<file path="src/rtl/scratchpad_arbiter_if.sv">
// Exe, host and SRAM-side signal bundle for the scratchpad arbiter.
// slave = arbiter side; master = environment (exe pipeline, host port, SRAM).
interface scratchpad_arbiter_if #(
    parameter int ADDR_WIDTH = 10,
    parameter int DATA_WIDTH = 32
);
    logic                  exe_mem_wen;
    logic                  exe_mem_ren;
    logic [ADDR_WIDTH-1:0] exe_mem_addr;
    logic [DATA_WIDTH-1:0] exe_mem_wdata;
    logic [DATA_WIDTH-1:0] exe_mem_rdata;

    logic                  host_valid;
    logic                  host_ready;
    logic                  host_we;
    logic [ADDR_WIDTH-1:0] host_addr;
    logic [DATA_WIDTH-1:0] host_wdata;
    logic                  host_rvalid;
    logic [DATA_WIDTH-1:0] host_rdata;
    logic                  host_starved;

    logic                  sp_wen;
    logic                  sp_ren;
    logic [ADDR_WIDTH-1:0] sp_addr;
    logic [DATA_WIDTH-1:0] sp_wdata;
    logic [DATA_WIDTH-1:0] sp_rdata;

    modport slave (
        input  exe_mem_wen, exe_mem_ren, exe_mem_addr, exe_mem_wdata,
        output exe_mem_rdata,
        input  host_valid, host_we, host_addr, host_wdata,
        output host_ready, host_rvalid, host_rdata, host_starved,
        output sp_wen, sp_ren, sp_addr, sp_wdata,
        input  sp_rdata
    );

    modport master (
        output exe_mem_wen, exe_mem_ren, exe_mem_addr, exe_mem_wdata,
        input  exe_mem_rdata,
        output host_valid, host_we, host_addr, host_wdata,
        input  host_ready, host_rvalid, host_rdata, host_starved,
        input  sp_wen, sp_ren, sp_addr, sp_wdata,
        output sp_rdata
    );
endinterface

</file>
<file path="src/rtl/scratchpad_arbiter.sv">
// Shares the single-port scratchpad: exe pipeline always wins, host requests slip into idle cycles.
// Latency: exe 0 cycles to SRAM; host accept N, issue N+1 (exe idle), rvalid N+2. Optional SCRATCHPAD_ARB_PERF_EN.
// Backpressure: exe never stalls; host_ready drops while the 1-entry pending buffer is occupied.
module scratchpad_arbiter #(
    parameter int ADDR_WIDTH     = 10,
    parameter int DATA_WIDTH     = 32,
    parameter int WAIT_CNT_WIDTH = 8,
    parameter int STARVE_LIMIT   = 64
) (
    input  logic                clk,
    input  logic                rst,
    scratchpad_arbiter_if.slave bus,
    output logic [31:0]         perf_conflict
);
    typedef struct packed {
        logic                  we;
        logic [ADDR_WIDTH-1:0] addr;
        logic [DATA_WIDTH-1:0] wdata;
    } host_req_t;

    localparam logic [WAIT_CNT_WIDTH-1:0] STARVE_LIM_W = WAIT_CNT_WIDTH'(STARVE_LIMIT);

    host_req_t                 pend_req;
    logic                      pend;
    logic                      host_ready_q;
    logic                      rd_owner_host;
    logic                      starved_q;
    logic [WAIT_CNT_WIDTH-1:0] wait_cnt;

    logic                      exe_active;
    logic                      host_accept;
    logic                      host_issue;
    logic                      pend_nxt;
    logic [WAIT_CNT_WIDTH-1:0] wait_cnt_nxt;

    assign exe_active  = bus.exe_mem_wen | bus.exe_mem_ren;
    assign host_accept = bus.host_valid & host_ready_q;
    assign host_issue  = pend & ~exe_active;
    assign pend_nxt    = host_accept | (pend & ~host_issue);

    always_comb begin
        bus.sp_wen   = bus.exe_mem_wen;
        bus.sp_ren   = bus.exe_mem_ren;
        bus.sp_addr  = bus.exe_mem_addr;
        bus.sp_wdata = bus.exe_mem_wdata;
        if (host_issue) begin
            bus.sp_wen   = pend_req.we;
            bus.sp_ren   = ~pend_req.we;
            bus.sp_addr  = pend_req.addr;
            bus.sp_wdata = pend_req.wdata;
        end
    end

    // Saturating: a counter that wrapped would silently drop host_starved.
    always_comb begin
        wait_cnt_nxt = wait_cnt;
        if (host_accept) begin
            wait_cnt_nxt = '0;
        end else if (pend && exe_active && (wait_cnt != '1)) begin
            wait_cnt_nxt = wait_cnt + WAIT_CNT_WIDTH'(1);
        end
    end

    always_ff @(posedge clk or posedge rst) begin
        if (rst) begin
            pend          <= 1'b0;
            pend_req      <= '0;
            host_ready_q  <= 1'b1;
            rd_owner_host <= 1'b0;
            wait_cnt      <= '0;
            starved_q     <= 1'b0;
        end else begin
            pend          <= pend_nxt;
            host_ready_q  <= ~pend_nxt;
            rd_owner_host <= host_issue & ~pend_req.we;
            wait_cnt      <= wait_cnt_nxt;
            starved_q     <= pend_nxt && (wait_cnt_nxt >= STARVE_LIM_W);
            if (host_accept) begin
                pend_req <= '{we: bus.host_we, addr: bus.host_addr, wdata: bus.host_wdata};
            end
        end
    end

    assign bus.host_ready    = host_ready_q;
    assign bus.host_rvalid   = rd_owner_host;
    assign bus.host_rdata    = bus.sp_rdata;
    assign bus.exe_mem_rdata = bus.sp_rdata;
    assign bus.host_starved  = starved_q;

`ifdef SCRATCHPAD_ARB_PERF_EN
    logic [31:0] perf_q;

    always_ff @(posedge clk or posedge rst) begin
        if (rst) begin
            perf_q <= 32'd0;
        end else if (pend && exe_active) begin
            perf_q <= perf_q + 32'd1;
        end
    end

    assign perf_conflict = perf_q;
`else
    assign perf_conflict = 32'd0;
`endif
endmodule
</file>
<file path="src/flat_wrapper.sv">
// flat-port wrapper written by rule: the top's interface ports become plain ports
module scratchpad_arbiter_flat 
#(
    parameter int ADDR_WIDTH     = 10,
    parameter int DATA_WIDTH     = 32,
    parameter int WAIT_CNT_WIDTH = 8,
    parameter int STARVE_LIMIT   = 64
)
  (clk, rst, perf_conflict, bus_exe_mem_wen, bus_exe_mem_ren, bus_exe_mem_addr, bus_exe_mem_wdata, bus_exe_mem_rdata, bus_host_valid, bus_host_we, bus_host_addr, bus_host_wdata, bus_host_ready, bus_host_rvalid, bus_host_rdata, bus_host_starved, bus_sp_wen, bus_sp_ren, bus_sp_addr, bus_sp_wdata, bus_sp_rdata);
  scratchpad_arbiter_if #(.ADDR_WIDTH(ADDR_WIDTH), .DATA_WIDTH(DATA_WIDTH)) bus_i ();
  input  logic clk;
  input  logic rst;
  output logic [31:0] perf_conflict;
  input wire logic [$bits(bus_i.exe_mem_wen)-1:0] bus_exe_mem_wen;
  input wire logic [$bits(bus_i.exe_mem_ren)-1:0] bus_exe_mem_ren;
  input wire logic [$bits(bus_i.exe_mem_addr)-1:0] bus_exe_mem_addr;
  input wire logic [$bits(bus_i.exe_mem_wdata)-1:0] bus_exe_mem_wdata;
  output wire logic [$bits(bus_i.exe_mem_rdata)-1:0] bus_exe_mem_rdata;
  input wire logic [$bits(bus_i.host_valid)-1:0] bus_host_valid;
  input wire logic [$bits(bus_i.host_we)-1:0] bus_host_we;
  input wire logic [$bits(bus_i.host_addr)-1:0] bus_host_addr;
  input wire logic [$bits(bus_i.host_wdata)-1:0] bus_host_wdata;
  output wire logic [$bits(bus_i.host_ready)-1:0] bus_host_ready;
  output wire logic [$bits(bus_i.host_rvalid)-1:0] bus_host_rvalid;
  output wire logic [$bits(bus_i.host_rdata)-1:0] bus_host_rdata;
  output wire logic [$bits(bus_i.host_starved)-1:0] bus_host_starved;
  output wire logic [$bits(bus_i.sp_wen)-1:0] bus_sp_wen;
  output wire logic [$bits(bus_i.sp_ren)-1:0] bus_sp_ren;
  output wire logic [$bits(bus_i.sp_addr)-1:0] bus_sp_addr;
  output wire logic [$bits(bus_i.sp_wdata)-1:0] bus_sp_wdata;
  input wire logic [$bits(bus_i.sp_rdata)-1:0] bus_sp_rdata;
  assign bus_i.exe_mem_wen = bus_exe_mem_wen;
  assign bus_i.exe_mem_ren = bus_exe_mem_ren;
  assign bus_i.exe_mem_addr = bus_exe_mem_addr;
  assign bus_i.exe_mem_wdata = bus_exe_mem_wdata;
  assign bus_exe_mem_rdata = bus_i.exe_mem_rdata;
  assign bus_i.host_valid = bus_host_valid;
  assign bus_i.host_we = bus_host_we;
  assign bus_i.host_addr = bus_host_addr;
  assign bus_i.host_wdata = bus_host_wdata;
  assign bus_host_ready = bus_i.host_ready;
  assign bus_host_rvalid = bus_i.host_rvalid;
  assign bus_host_rdata = bus_i.host_rdata;
  assign bus_host_starved = bus_i.host_starved;
  assign bus_sp_wen = bus_i.sp_wen;
  assign bus_sp_ren = bus_i.sp_ren;
  assign bus_sp_addr = bus_i.sp_addr;
  assign bus_sp_wdata = bus_i.sp_wdata;
  assign bus_i.sp_rdata = bus_sp_rdata;
  scratchpad_arbiter #(.ADDR_WIDTH(ADDR_WIDTH), .DATA_WIDTH(DATA_WIDTH), .WAIT_CNT_WIDTH(WAIT_CNT_WIDTH), .STARVE_LIMIT(STARVE_LIMIT)) u_core (.clk(clk), .rst(rst), .bus(bus_i), .perf_conflict(perf_conflict));
endmodule
</file>
<file path="config.mk">
export PLATFORM = asap7
export DESIGN_NAME = scratchpad_arbiter_flat
export DESIGN_NICKNAME = d
export VERILOG_FILES = /design/src/rtl/scratchpad_arbiter_if.sv /design/src/rtl/scratchpad_arbiter.sv /design/src/flat_wrapper.sv
export SDC_FILE = /design/constraint.sdc
export NUM_CORES = 1
export LEC_CHECK = 0
export ABC_AREA = 1
export BUFFER_PORTS_ARGS = -buffer_cell BUFx4_ASAP7_75t_R
export CAP_MARGIN = 0
export CORE_UTILIZATION = 45
export CORNER = WC
export DETAILED_ROUTE_END_ITERATION = 16
export PLACE_DENSITY_LB_ADDON = 0.2
export SKIP_CTS_REPAIR_TIMING = 1
export SLEW_MARGIN = 20
export SYNTH_ARGS = -nofsm -noshare
export SYNTH_HDL_FRONTEND = slang
export SYNTH_SLANG_ARGS = --single-unit
export TNS_END_PERCENT = 1
</file>
<file path="constraint.sdc">
# times in ps, capacitances in fF
create_clock -name clk -period 470 [get_ports clk]
set_clock_uncertainty 15 [all_clocks]
set_input_delay 47 -clock clk [delete_from_list [all_inputs] [get_ports clk]]
set_output_delay 47 -clock clk [all_outputs]
set_load 0.5 [all_outputs]
</file>
======== Yosys cells after proc, flatten, opt, wreduce, memory -nomap -nowiden ========
Index checks and enable logic that the tools add are counted.
cells by class
  add/sub/neg operators ................... 1
  equality and inequality tests ........... 1
  reduce and logical (&&, ||, !) cells .... 3
  mux-type cells .......................... 6
  order comparisons ....................... 1
  bitwise operators ....................... 10
operators with widths
  kind                 count
  $mux 32              1
  $mux 8               2
  $mux 10              1
  $add 8x1->8 const B  1
  $ge 8x7->1 const B   1
  $ne 8x8->1 const B   1
  $and 1x1->1          4
  $not 1->1            4
  $logic_and 1x1->1    3
  $mux 1               2
  $or 1x1->1           2
word-level totals
  bits in registers ....................... 55
  logic and storage cells ................. 30
  output and inout bits ................... 143

======== Longest topological paths before layout ========
Gate-level depths: netlist of the first run.
  depth in word-level cells ............... 7
  gate-level depth with buffers ........... 7

======== Least setup slack after synthesis of the first run ========
OpenSTA, ideal clock, no wires.
  path kind ............................... reg-to-output
  start ................................... reg u_core.pend
  end ..................................... out bus_sp_addr[0]
  path slack .............................. 129.8 ps
  buffers on the path ..................... 2
  stages on the path, launching flop included .. 7
  arrival ................................. 278.2 ps
  data required time ...................... 408.0 ps
  cells stage by stage .................... DFFASRHQNx1 INVx1 AND2x4 INVx4 BUFx12f BUFx3 AO21x1
between the ends
  longest elaborated chain between the ends .. 2
ends and longest elaborated chain
  item                      RTL line                  source
  start: declaration        scratchpad_arbiter.sv:24  logic pend;
  start signal: assignment  scratchpad_arbiter.sv:73  pend <= pend_nxt;
  $and 1x1->1               scratchpad_arbiter.sv:38  assign host_issue = pend & ~exe_active;
  $mux 10                   scratchpad_arbiter.sv:46  if (host_issue) begin
  end: declaration          flat_wrapper.sv:29        output wire logic [$bits(bus_i.sp_addr)-1:0] bus_sp_addr;
Every way passes these cells.

======== Final worst setup path of the first run ========
  start ................................... reg u_core.pend
  end ..................................... out bus_sp_wdata[5]
between the ends
  longest elaborated chain between the ends .. 2
ends and longest elaborated chain
  item              RTL line                  source
  $and 1x1->1       scratchpad_arbiter.sv:38
  $mux 32           scratchpad_arbiter.sv:46
  end: declaration  flat_wrapper.sv:30        output wire logic [$bits(bus_i.sp_wdata)-1:0] bus_sp_wdata;
Every way passes these cells.

==> results of run 1 <==
==> path summary, 6_finish.rpt <==
path | start | to | slack [ps] | cells after the start
max in group asynchronous | rst | u_core.pend_req[1] | 303 | 3
worst max-delay path | u_core.pend | bus_sp_wdata[5] | 4 | 7
worst min register to register | u_core.wait_cnt[7] | u_core.wait_cnt[6] | 79 | 1
worst min-delay path | rst | u_core.pend_req[7] | -2 | 2
worst max register to register | u_core.bus.host_ready | u_core.pend_req[39] | 86 | 4
min in group clk | bus_host_wdata[21] | u_core.pend_req[21] | 8 | 3
==> registers in the layout, indices dropped and copies added (netlist names) <==
signal	flops
u_core.pend_req	43
u_core.wait_cnt	8
u_core.bus.host_ready	1
u_core.bus.host_rvalid	1
u_core.bus.host_starved	1
u_core.pend	1
==> area by class of cell <==
cell class	count	area [µm²]	share of cell area (%)
Sequential cell	55	20.8	30.1
Multi-Input combinational cell	216	20.3	29.2
Timing Repair Buffer	201	20.0	28.8
Tie cell	87	3.81	5.49
Tap cell	78	2.27	3.28
Inverter	19	1.06	1.54
Clock buffer	7	0.889	1.28
Timing Repair inverter	1	0.146	0.210
Clock inverter	1	0.0729	0.105
==> where the power goes <==
part,switching [mW],internal (mW)
registers,0.0307,0.142
logic,0.0662,0.0940
clock network,0.0330,0.0284
total,0.130,0.265
==> synth_stat cells, drive strengths merged <==
| cell | n |
|---|---|
| OA21 | 1 |
| DFFASRHQN | 55 |
| NOR3 | 1 |
| INV | 19 |
| BUF | 114 |
| TIELO | 1 |
| AOI211 | 1 |
| AO21 | 87 |
| OAI21 | 7 |
| AND3 | 2 |
| TIEHI | 1 |
| AOI21 | 5 |
| XOR2 | 1 |
| OA31 | 2 |
| AND2 | 4 |
| NOR2 | 97 |
| NAND3 | 2 |
| NAND2 | 6 |
==> per-stage QoR <==
stage | setup slack (ps) | cells | util, % | hold WS [ps]
after floorplan | 70.4 | 491 | - | 42.6
after global placement | 60.5 | 600 | 56.3 | 76.8
after detailed placement | 53.1 | 600 | 56.3 | 79.0
after CTS | -50.7 | 608 | 57.2 | -20.3
after global routing | -11.8 | 665 | 61.9 | -0.327
final | 3.50 | 665 | 61.9 | -1.52
==> logic make-up after synthesis <==
family	Yosys count
other	2
buffers and inverters	133
flip-flops	55
AO/OA/AOI/OAI	103
AND/OR/NAND/NOR	112
XOR/XNOR	1
==> layer usage <==
metal / vias to the layer above / wire length, µm / track usage [%]
M7: - / 0 / 0
M6: 0 / 18 / 1.31
M5: 64 / 78 / 3.47
M4: 129 / 101 / 3.34
M3: 235 / 477 / 13.1
M2: 1969 / 406 / 17.0
M1: 1466 / - / -
==> impl_metrics.env, run 1 <==
export IMPL_finalWeightedCongestion=0.534
export IMPL_finalHoldViolCount=4
export IMPL_p_per_area_nw_per_um2=5710
export IMPL_drive_gt1_share_pct=38.7
export IMPL_cts_inserted_buffers=5
export IMPL_n_fill_cell=620
export IMPL_routed_wl_um=1080
export IMPL_synth_top_cell_by_area="DFFASRHQNx1"
export IMPL_status="finished with violations"
export IMPL_rsz0062_at_grt="yes"
export IMPL_nets=708
export IMPL_fin_crit_ps=466
export IMPL_hold_ws_ps=-1.52
export IMPL_arrival_ps=405
export IMPL_design_area_um2=69.3
export IMPL_vias=3863
export IMPL_power_leakage_nw=735
export IMPL_antenna_left=0
export IMPL_synth_compound_area_share_pct=19.0
export IMPL_synth_fa_ha_area_share_pct=0
export IMPL_synth_comb_area_leader="simple AND/OR/NAND/NOR gates"
export IMPL_grt_pass1_wl_um=1620
export IMPL_end_kind="output port"
export IMPL_total_power_uw=396
export IMPL_ys_seq_area_share_pct=40.7
export IMPL_slowest_delay_ps=101
export IMPL_clock_path_buffers=2
export IMPL_antenna_cells=0
export IMPL_slew_viol_final=0
export IMPL_cts_tree="built"
export IMPL_grt_usage_pct=7.57
export IMPL_cts_htree_levels=2
export IMPL_core_um2=112
export IMPL_ir_drop_v=0.00295
export IMPL_syn_inst=406
export IMPL_period_share_pct=99.3
export IMPL_dieArea_um2=160
export IMPL_path_buf_inv=4
export IMPL_hold_path_class="in2async"
export IMPL_drc=0
export IMPL_avgViaCountPerCell=5.81
export IMPL_violations="hold timing"
export IMPL_worstPathCellList="INVx2 > AND2x4 > INVx11 > BUFx12f > NOR2x1 > AO21x1 > BUFx4"
export IMPL_root_buffer="BUFx4"
export IMPL_cp_required_ps=408
export IMPL_synth_distinct_cells=27
export IMPL_synth_xor_area_share_pct=0.313
export IMPL_portBuffers=136
export IMPL_dr_pass1_iters=3
export IMPL_setup_viol=0
export IMPL_cp_max_fo=11
export IMPL_layout_commonest_cell="BUFx4"
export IMPL_clkTransAtPathRegs_ps=43
export IMPL_cap_violations=0
export IMPL_synth_top_area_share_pct=40.7
export IMPL_initial_utilization_pct=45.7
export IMPL_crit_path_top_delay_cell="DFFASRHQNx1"
export IMPL_synth_area_leaders="DFFASRHQNx1 41%, NOR2x1 16%, AO21x1 15%"
export IMPL_clock_sinks=55
export IMPL_worstSkewPairLatency_ps=85
export IMPL_synthSimpleGateAreaFrac_pct=20.2
export IMPL_syn_to_final_growth_pct=35.4
export IMPL_grt_pass1_vias=3491
export IMPL_synth_area_per_cell_um2=0.126
export IMPL_ios=265
export IMPL_grt_max_degree=46
export IMPL_fp_dieW_um=12.7
export IMPL_fin_tns_setup_ps=0
export IMPL_ys_warn_count=1
export IMPL_critPathLaunchType="flop"
export IMPL_place_area_um2=63.1
export IMPL_mostFrequentLayoutCells="141 x BUFx4, 94 x NOR2x1, 87 x AO21x1"
export IMPL_fp_row_count=39
export IMPL_drt_iter0_drc=55
export IMPL_dp_hpwl_um=802
export IMPL_ys_seq_elements=55
export IMPL_fmax_ghz=2.14
export IMPL_routedWlPerCell_um=1.63
export IMPL_grt_ovfl_total=0
export IMPL_relSlewSlack_pct=35.5
export IMPL_cpLargestDelayFamily="buffers and inverters"
export IMPL_crit_type="reg2out"
export IMPL_die_y_um=12.7
export IMPL_netlist_area_um2=51.2
export IMPL_worst_slew_pin_slew_ps=206
No activity file was read; power rests on OpenSTA's default activity.
==> run 2: changes to the inputs <==
Settings changed: RECOVER_POWER set to 100.
==> run 2 against run 1 <==
Compared with the run above: the flow finishes with violations (slew limit); sequential power barely moved; critical endpoint unchanged; first-iteration DRC count did not move; clock-buffer cell count did not move; setup slack barely moved; cell count did not move; utilization barely moved; register-to-register slack barely moved; critical path type unchanged; die area did not move; cell area barely moved; fmax barely moved; critical path depth did not move.
==> impl_metrics.env, run 2 (synthesis gave the netlist of run 1 again) <==
export IMPL_violations="slew limit"
export IMPL_drive_gt1_share_pct=38.5
export IMPL_end_kind="output port"
export IMPL_path_buf_inv=4
export IMPL_rsz0062_at_grt="yes"
export IMPL_cts_htree_levels=2
export IMPL_setup_viol=0
export IMPL_grt_pass1_wl_um=1620
export IMPL_reg_top3="u_core.pend_req x43, u_core.wait_cnt x8"
export IMPL_dr_pass1_iters=3
export IMPL_drt_iter0_drc=55
export IMPL_combPwrFrac_pct=40.6
export IMPL_hold_path_class="in2reg"
export IMPL_clock_path_buffers=2
export IMPL_stdcell_count=665
export IMPL_ios=265
export IMPL_vias=3860
export IMPL_crit_type="reg2out"
export IMPL_slowest_delay_ps=101
export IMPL_utilization_pct=61.9
export IMPL_antenna_left=0
export IMPL_worst_slew_pin_slew_ps=588
export IMPL_syn_to_final_growth_pct=35.3
export IMPL_relSlewSlack_pct=-83.8
export IMPL_cp_max_fo=11
export IMPL_status="finished with violations"
export IMPL_cts_tree="built"
export IMPL_grt_pass1_vias=3491
export IMPL_fin_crit_ps=467
export IMPL_pwr_share_clk_pct=15.5
export IMPL_hold_path_depth=3
export IMPL_top_layer="M6"
export IMPL_root_buffer="BUFx4"
export IMPL_dp_hpwl_um=802
export IMPL_m3_wirelength_um=477
export IMPL_worstRegToRegCells=4
export IMPL_grt_usage_pct=7.57
export IMPL_die_y_um=12.7
export IMPL_grt_ovfl_total=0
export IMPL_period_share_pct=99.3
export IMPL_arrival_ps=405
export IMPL_dieArea_um2=160
export IMPL_fmax_ghz=2.14
export IMPL_cp_required_ps=408
export IMPL_routedWlPerCell_um=1.62
export IMPL_n_fill_cell=620
export IMPL_finalHoldViolCount=0
export IMPL_critPathLaunchType="flop"
export IMPL_wl_m4_um=101
export IMPL_crit_path_top_delay_cell="DFFASRHQNx1"
export IMPL_cts_inserted_buffers=5
export IMPL_clock_sinks=55
export IMPL_power_leakage_nw=734
export IMPL_top_register="u_core.pend_req"
export IMPL_routed_wl_um=1080
export IMPL_place_area_um2=63.1
export IMPL_sw_frac_of_total_pct=32.8
export IMPL_drc=0
export IMPL_wirelength_m2_um=404
export IMPL_mostFrequentLayoutCells="141 x BUFx4, 94 x NOR2x1, 87 x AO21x1"
export IMPL_intPower_uw=265
export IMPL_portBuffers=136
export IMPL_dp_cells=600
export IMPL_layout_commonest_cell="BUFx4"
export IMPL_largest_register_ffs=43
export IMPL_slew_viol_final=46
export IMPL_avgViaCountPerCell=5.80
export IMPL_cap_violations=0
export IMPL_worstPathCellList="INVx2 > AND2x4 > INVx11 > BUFx12f > NOR2x1 > AO21x1 > BUFx4"
export IMPL_cp_depth=7
export IMPL_cpLargestDelayFamily="buffers and inverters"
export IMPL_finalWeightedCongestion=0.534
export IMPL_clkTransAtPathRegs_ps=44
export IMPL_nets=708
export IMPL_hold_ws_ps=7.86
export IMPL_core_um2=112
export IMPL_ir_drop_v=0.00295
export IMPL_grt_max_degree=46
export IMPL_design_area_um2=69.3
export IMPL_p_per_area_nw_per_um2=5710
export IMPL_fp_dieW_um=12.7
export IMPL_p_sw_uw=130
export IMPL_antenna_cells=0
export IMPL_worstSkewPairLatency_ps=85
export IMPL_initial_utilization_pct=45.7
export IMPL_fp_row_count=39
export IMPL_pwr_share_seq_pct=43.9
run 2: changes by cell type in the layout (fill, tap and decap cells not counted):
cell / before / now
INVx1: 14 / 15
INVx3: 3 / 2
BUFx3: 1 / 0
BUFx2: 50 / 51
run 2: power groups by stage:
stage | registers (mW) | clock network [mW] | logic (mW)
after global routing | 0.176 | 0.0662 | 0.170
after CTS | 0.174 | 0.0630 | 0.147
final | 0.173 | 0.0614 | 0.161
after detailed placement | 0.176 | 0 | 0.147
after floorplan | 0.173 | 0 | 0.116
after global placement | 0.176 | 0 | 0.145
run 2: layout make-up:
type / count / area (µm²) / area share (%)
Clock buffer: 7 / 0.889 / 1.28
Clock inverter: 1 / 0.0729 / 0.105
Inverter: 19 / 1.04 / 1.49
Multi-Input combinational cell: 216 / 20.3 / 29.2
Sequential cell: 55 / 20.8 / 30.1
Tap cell: 78 / 2.27 / 3.28
Tie cell: 87 / 3.81 / 5.49
Timing Repair Buffer: 201 / 20.0 / 28.8
Timing Repair inverter: 1 / 0.146 / 0.210
run 2: routing by layer:
metal | track usage [%] | vias to the layer above
M7 | 0 | -
M6 | 1.31 | 0
M5 | 3.47 | 64
M4 | 3.34 | 129
M3 | 13.1 | 235
M2 | 17.0 | 1966
M1 | - | 1466
run 2: metrics by stage:
step / total power [mW] / setup TNS, ps / worst slack (ps)
after floorplan: 0.289 / 0 / 70.4
after global placement: 0.321 / 0 / 60.5
after detailed placement: 0.323 / 0 / 53.1
after CTS: 0.384 / -1592 / -50.7
after global routing: 0.412 / -235 / -11.8
final: 0.396 / 0 / 3.49
run 2: worst paths after layout:
path | startpoint | end | slack [ps]
worst max register to register | u_core.bus.host_ready | u_core.pend_req[39] | 86
max in group asynchronous | rst | u_core.pend_req[1] | 82
min in group asynchronous | rst | u_core.pend_req[7] | 117
worst min register to register | u_core.wait_cnt[7] | u_core.wait_cnt[6] | 79
worst min-delay path | bus_host_wdata[21] | u_core.pend_req[21] | 8
worst max-delay path | u_core.pend | bus_sp_wdata[5] | 3
run 2: tightest hold or removal path: cells and delay by family:
family	cells	cell delay [ps]
compound gates	1	31
buf+inv	2	60
==> run 3: changes to the inputs <==
Settings changed: CELL_PAD_IN_SITES_DETAIL_PLACEMENT set to 0, CELL_PAD_IN_SITES_GLOBAL_PLACEMENT set to 1, CORE_UTILIZATION 45 to 32.
==> run 3 against run 2 <==
Compared with the run above: the run ends with slew limit, setup timing unresolved; clock-buffer cell count is the same; critical path depth unchanged; clock power is essentially flat; first-iteration DRC count is 91% higher; critical endpoint is now bus_sp_wdata[16].
==> impl_metrics.env, run 3 (synthesis gave the netlist of run 1 again) <==
export IMPL_worstRegToRegCells=5
export IMPL_fp_dieW_um=14.6
export IMPL_core_um2=156
export IMPL_critPathLaunchType="flop"
export IMPL_routedWlPerCell_um=1.66
export IMPL_finalHoldViolCount=0
export IMPL_drc=0
export IMPL_root_buffer="BUFx4"
export IMPL_fin_crit_ps=477
export IMPL_intPower_uw=262
export IMPL_antenna_left=0
export IMPL_dp_hpwl_um=854
export IMPL_sw_frac_of_total_pct=33.1
export IMPL_vias=3802
export IMPL_ir_drop_v=0.00184
export IMPL_grt_max_degree=37
export IMPL_m3_wirelength_um=465
export IMPL_power_leakage_nw=731
export IMPL_cap_violations=0
export IMPL_clock_path_buffers=2
export IMPL_pwr_share_clk_pct=15.6
export IMPL_p_per_area_nw_per_um2=5620
export IMPL_arrival_ps=415
export IMPL_end_kind="output port"
export IMPL_setup_viol=38
export IMPL_clock_sinks=55
export IMPL_top_layer="M6"
export IMPL_hold_ws_ps=6.28
export IMPL_violations="slew limit, setup timing"
export IMPL_slew_viol_final=37
export IMPL_fp_row_count=46
export IMPL_relSlewSlack_pct=-51.7
export IMPL_largest_register_ffs=43
export IMPL_cp_required_ps=408
export IMPL_grt_pass1_vias=3400
export IMPL_drt_iter0_drc=105
export IMPL_stdcell_count=686
export IMPL_n_fill_cell=861
export IMPL_mostFrequentLayoutCells="141 x BUFx4, 95 x NOR2x1, 87 x AO21x1"
export IMPL_wl_m4_um=131
export IMPL_reg_top3="u_core.pend_req x43, u_core.wait_cnt x8"
export IMPL_hold_path_depth=3
export IMPL_clkTransAtPathRegs_ps=45
export IMPL_antenna_cells=0
export IMPL_cp_max_fo=16
export IMPL_grt_usage_pct=6.01
export IMPL_grt_ovfl_total=0
export IMPL_portBuffers=136
export IMPL_syn_to_final_growth_pct=36.5
export IMPL_grt_pass1_wl_um=1640
export IMPL_setup_slack_ps=-7.38
export IMPL_period_share_pct=102
export IMPL_dp_cells=615
export IMPL_crit_type="reg2out"
export IMPL_drive_gt1_share_pct=38.9
export IMPL_fmax_ghz=2.09
export IMPL_status="finished with violations"
export IMPL_finalWeightedCongestion=0.536
export IMPL_hold_path_class="in2reg"
export IMPL_nets=715
export IMPL_dieArea_um2=215
export IMPL_cts_tree="built"
export IMPL_wirelength_m2_um=440
export IMPL_layout_commonest_cell="BUFx4"
export IMPL_p_sw_uw=130
export IMPL_initial_utilization_pct=32.8
export IMPL_rsz0062_at_grt="yes"
export IMPL_worstSkewPairLatency_ps=87
export IMPL_die_y_um=14.6
export IMPL_routed_wl_um=1140
export IMPL_combPwrFrac_pct=40.2
export IMPL_ios=265
export IMPL_top_register="u_core.pend_req"
export IMPL_pwr_share_seq_pct=44.2
export IMPL_cts_htree_levels=2
export IMPL_worst_slew_pin_slew_ps=485
export IMPL_avgViaCountPerCell=5.54
export IMPL_cts_inserted_buffers=5
export IMPL_dr_pass1_iters=3
==> run 3: cell type report <==
cell class	instances	area, µm²	area share, %
Clock buffer	7	0.860	1.23
Clock inverter	1	0.0875	0.125
Inverter	19	1.01	1.44
Multi-Input combinational cell	216	20.2	28.8
Sequential cell	55	20.8	29.8
Tap cell	92	2.68	3.84
Tie cell	87	3.81	5.44
Timing Repair Buffer	207	20.2	28.9
Timing Repair inverter	2	0.248	0.355
==> run 3: worst max-delay path, cell delays in order, from the launching register on <==
cell         delay (ps)
DFFASRHQNx1         106
INVx2                25
AND2x6               50
INVx11               21
BUFx12f              33
NOR2x1               15
AO21x1               35
BUFx4                38
==> run 3: path summary, 6_finish.rpt <==
kind | startpoint | endpoint | slack (ps)
hold reg to reg | u_core.wait_cnt[7] | u_core.wait_cnt[6] | 79
max in group asynchronous | rst | u_core.pend_req[8] | 89
min in group asynchronous | rst | u_core.pend_req[11] | 114
setup reg to reg | u_core.bus.host_ready | u_core.pend_req[4] | 29
setup / recovery | u_core.pend | bus_sp_wdata[16] | -7
hold / removal | bus_host_addr[1] | u_core.pend_req[33] | 6
==> run 3: through the flow <==
stage | power (mW) | worst slack, ps | area [µm²] | setup TNS, ps | utilization [%]
after detailed placement | 0.324 | 44.9 | 63.6 | 0 | 40.7
after CTS | 0.386 | -60.9 | 64.5 | -2040 | 41.3
final | 0.393 | -7.38 | 69.9 | -169 | 44.7
after global placement | 0.323 | 51.3 | 63.6 | 0 | 40.7
after global routing | 0.411 | -25.8 | 69.9 | -911 | 44.7
after floorplan | 0.289 | 70.4 | 54.9 | 0 | -
==> run 3: power groups by stage <==
stage	sequential (mW)	clock [mW]	combinational, mW
after floorplan	0.173	0	0.116
after global placement	0.177	0	0.146
after detailed placement	0.177	0	0.147
after CTS	0.174	0.0638	0.148
after global routing	0.177	0.0671	0.167
final	0.174	0.0614	0.158
==> run 3: routing by layer <==
layer / GRT usage [%] / vias up
M1: - / 1480
M4: 3.26 / 142
M2: 13.5 / 1912
M7: 0 / -
M6: 0.451 / 0
M5: 3.12 / 44
M3: 9.86 / 224
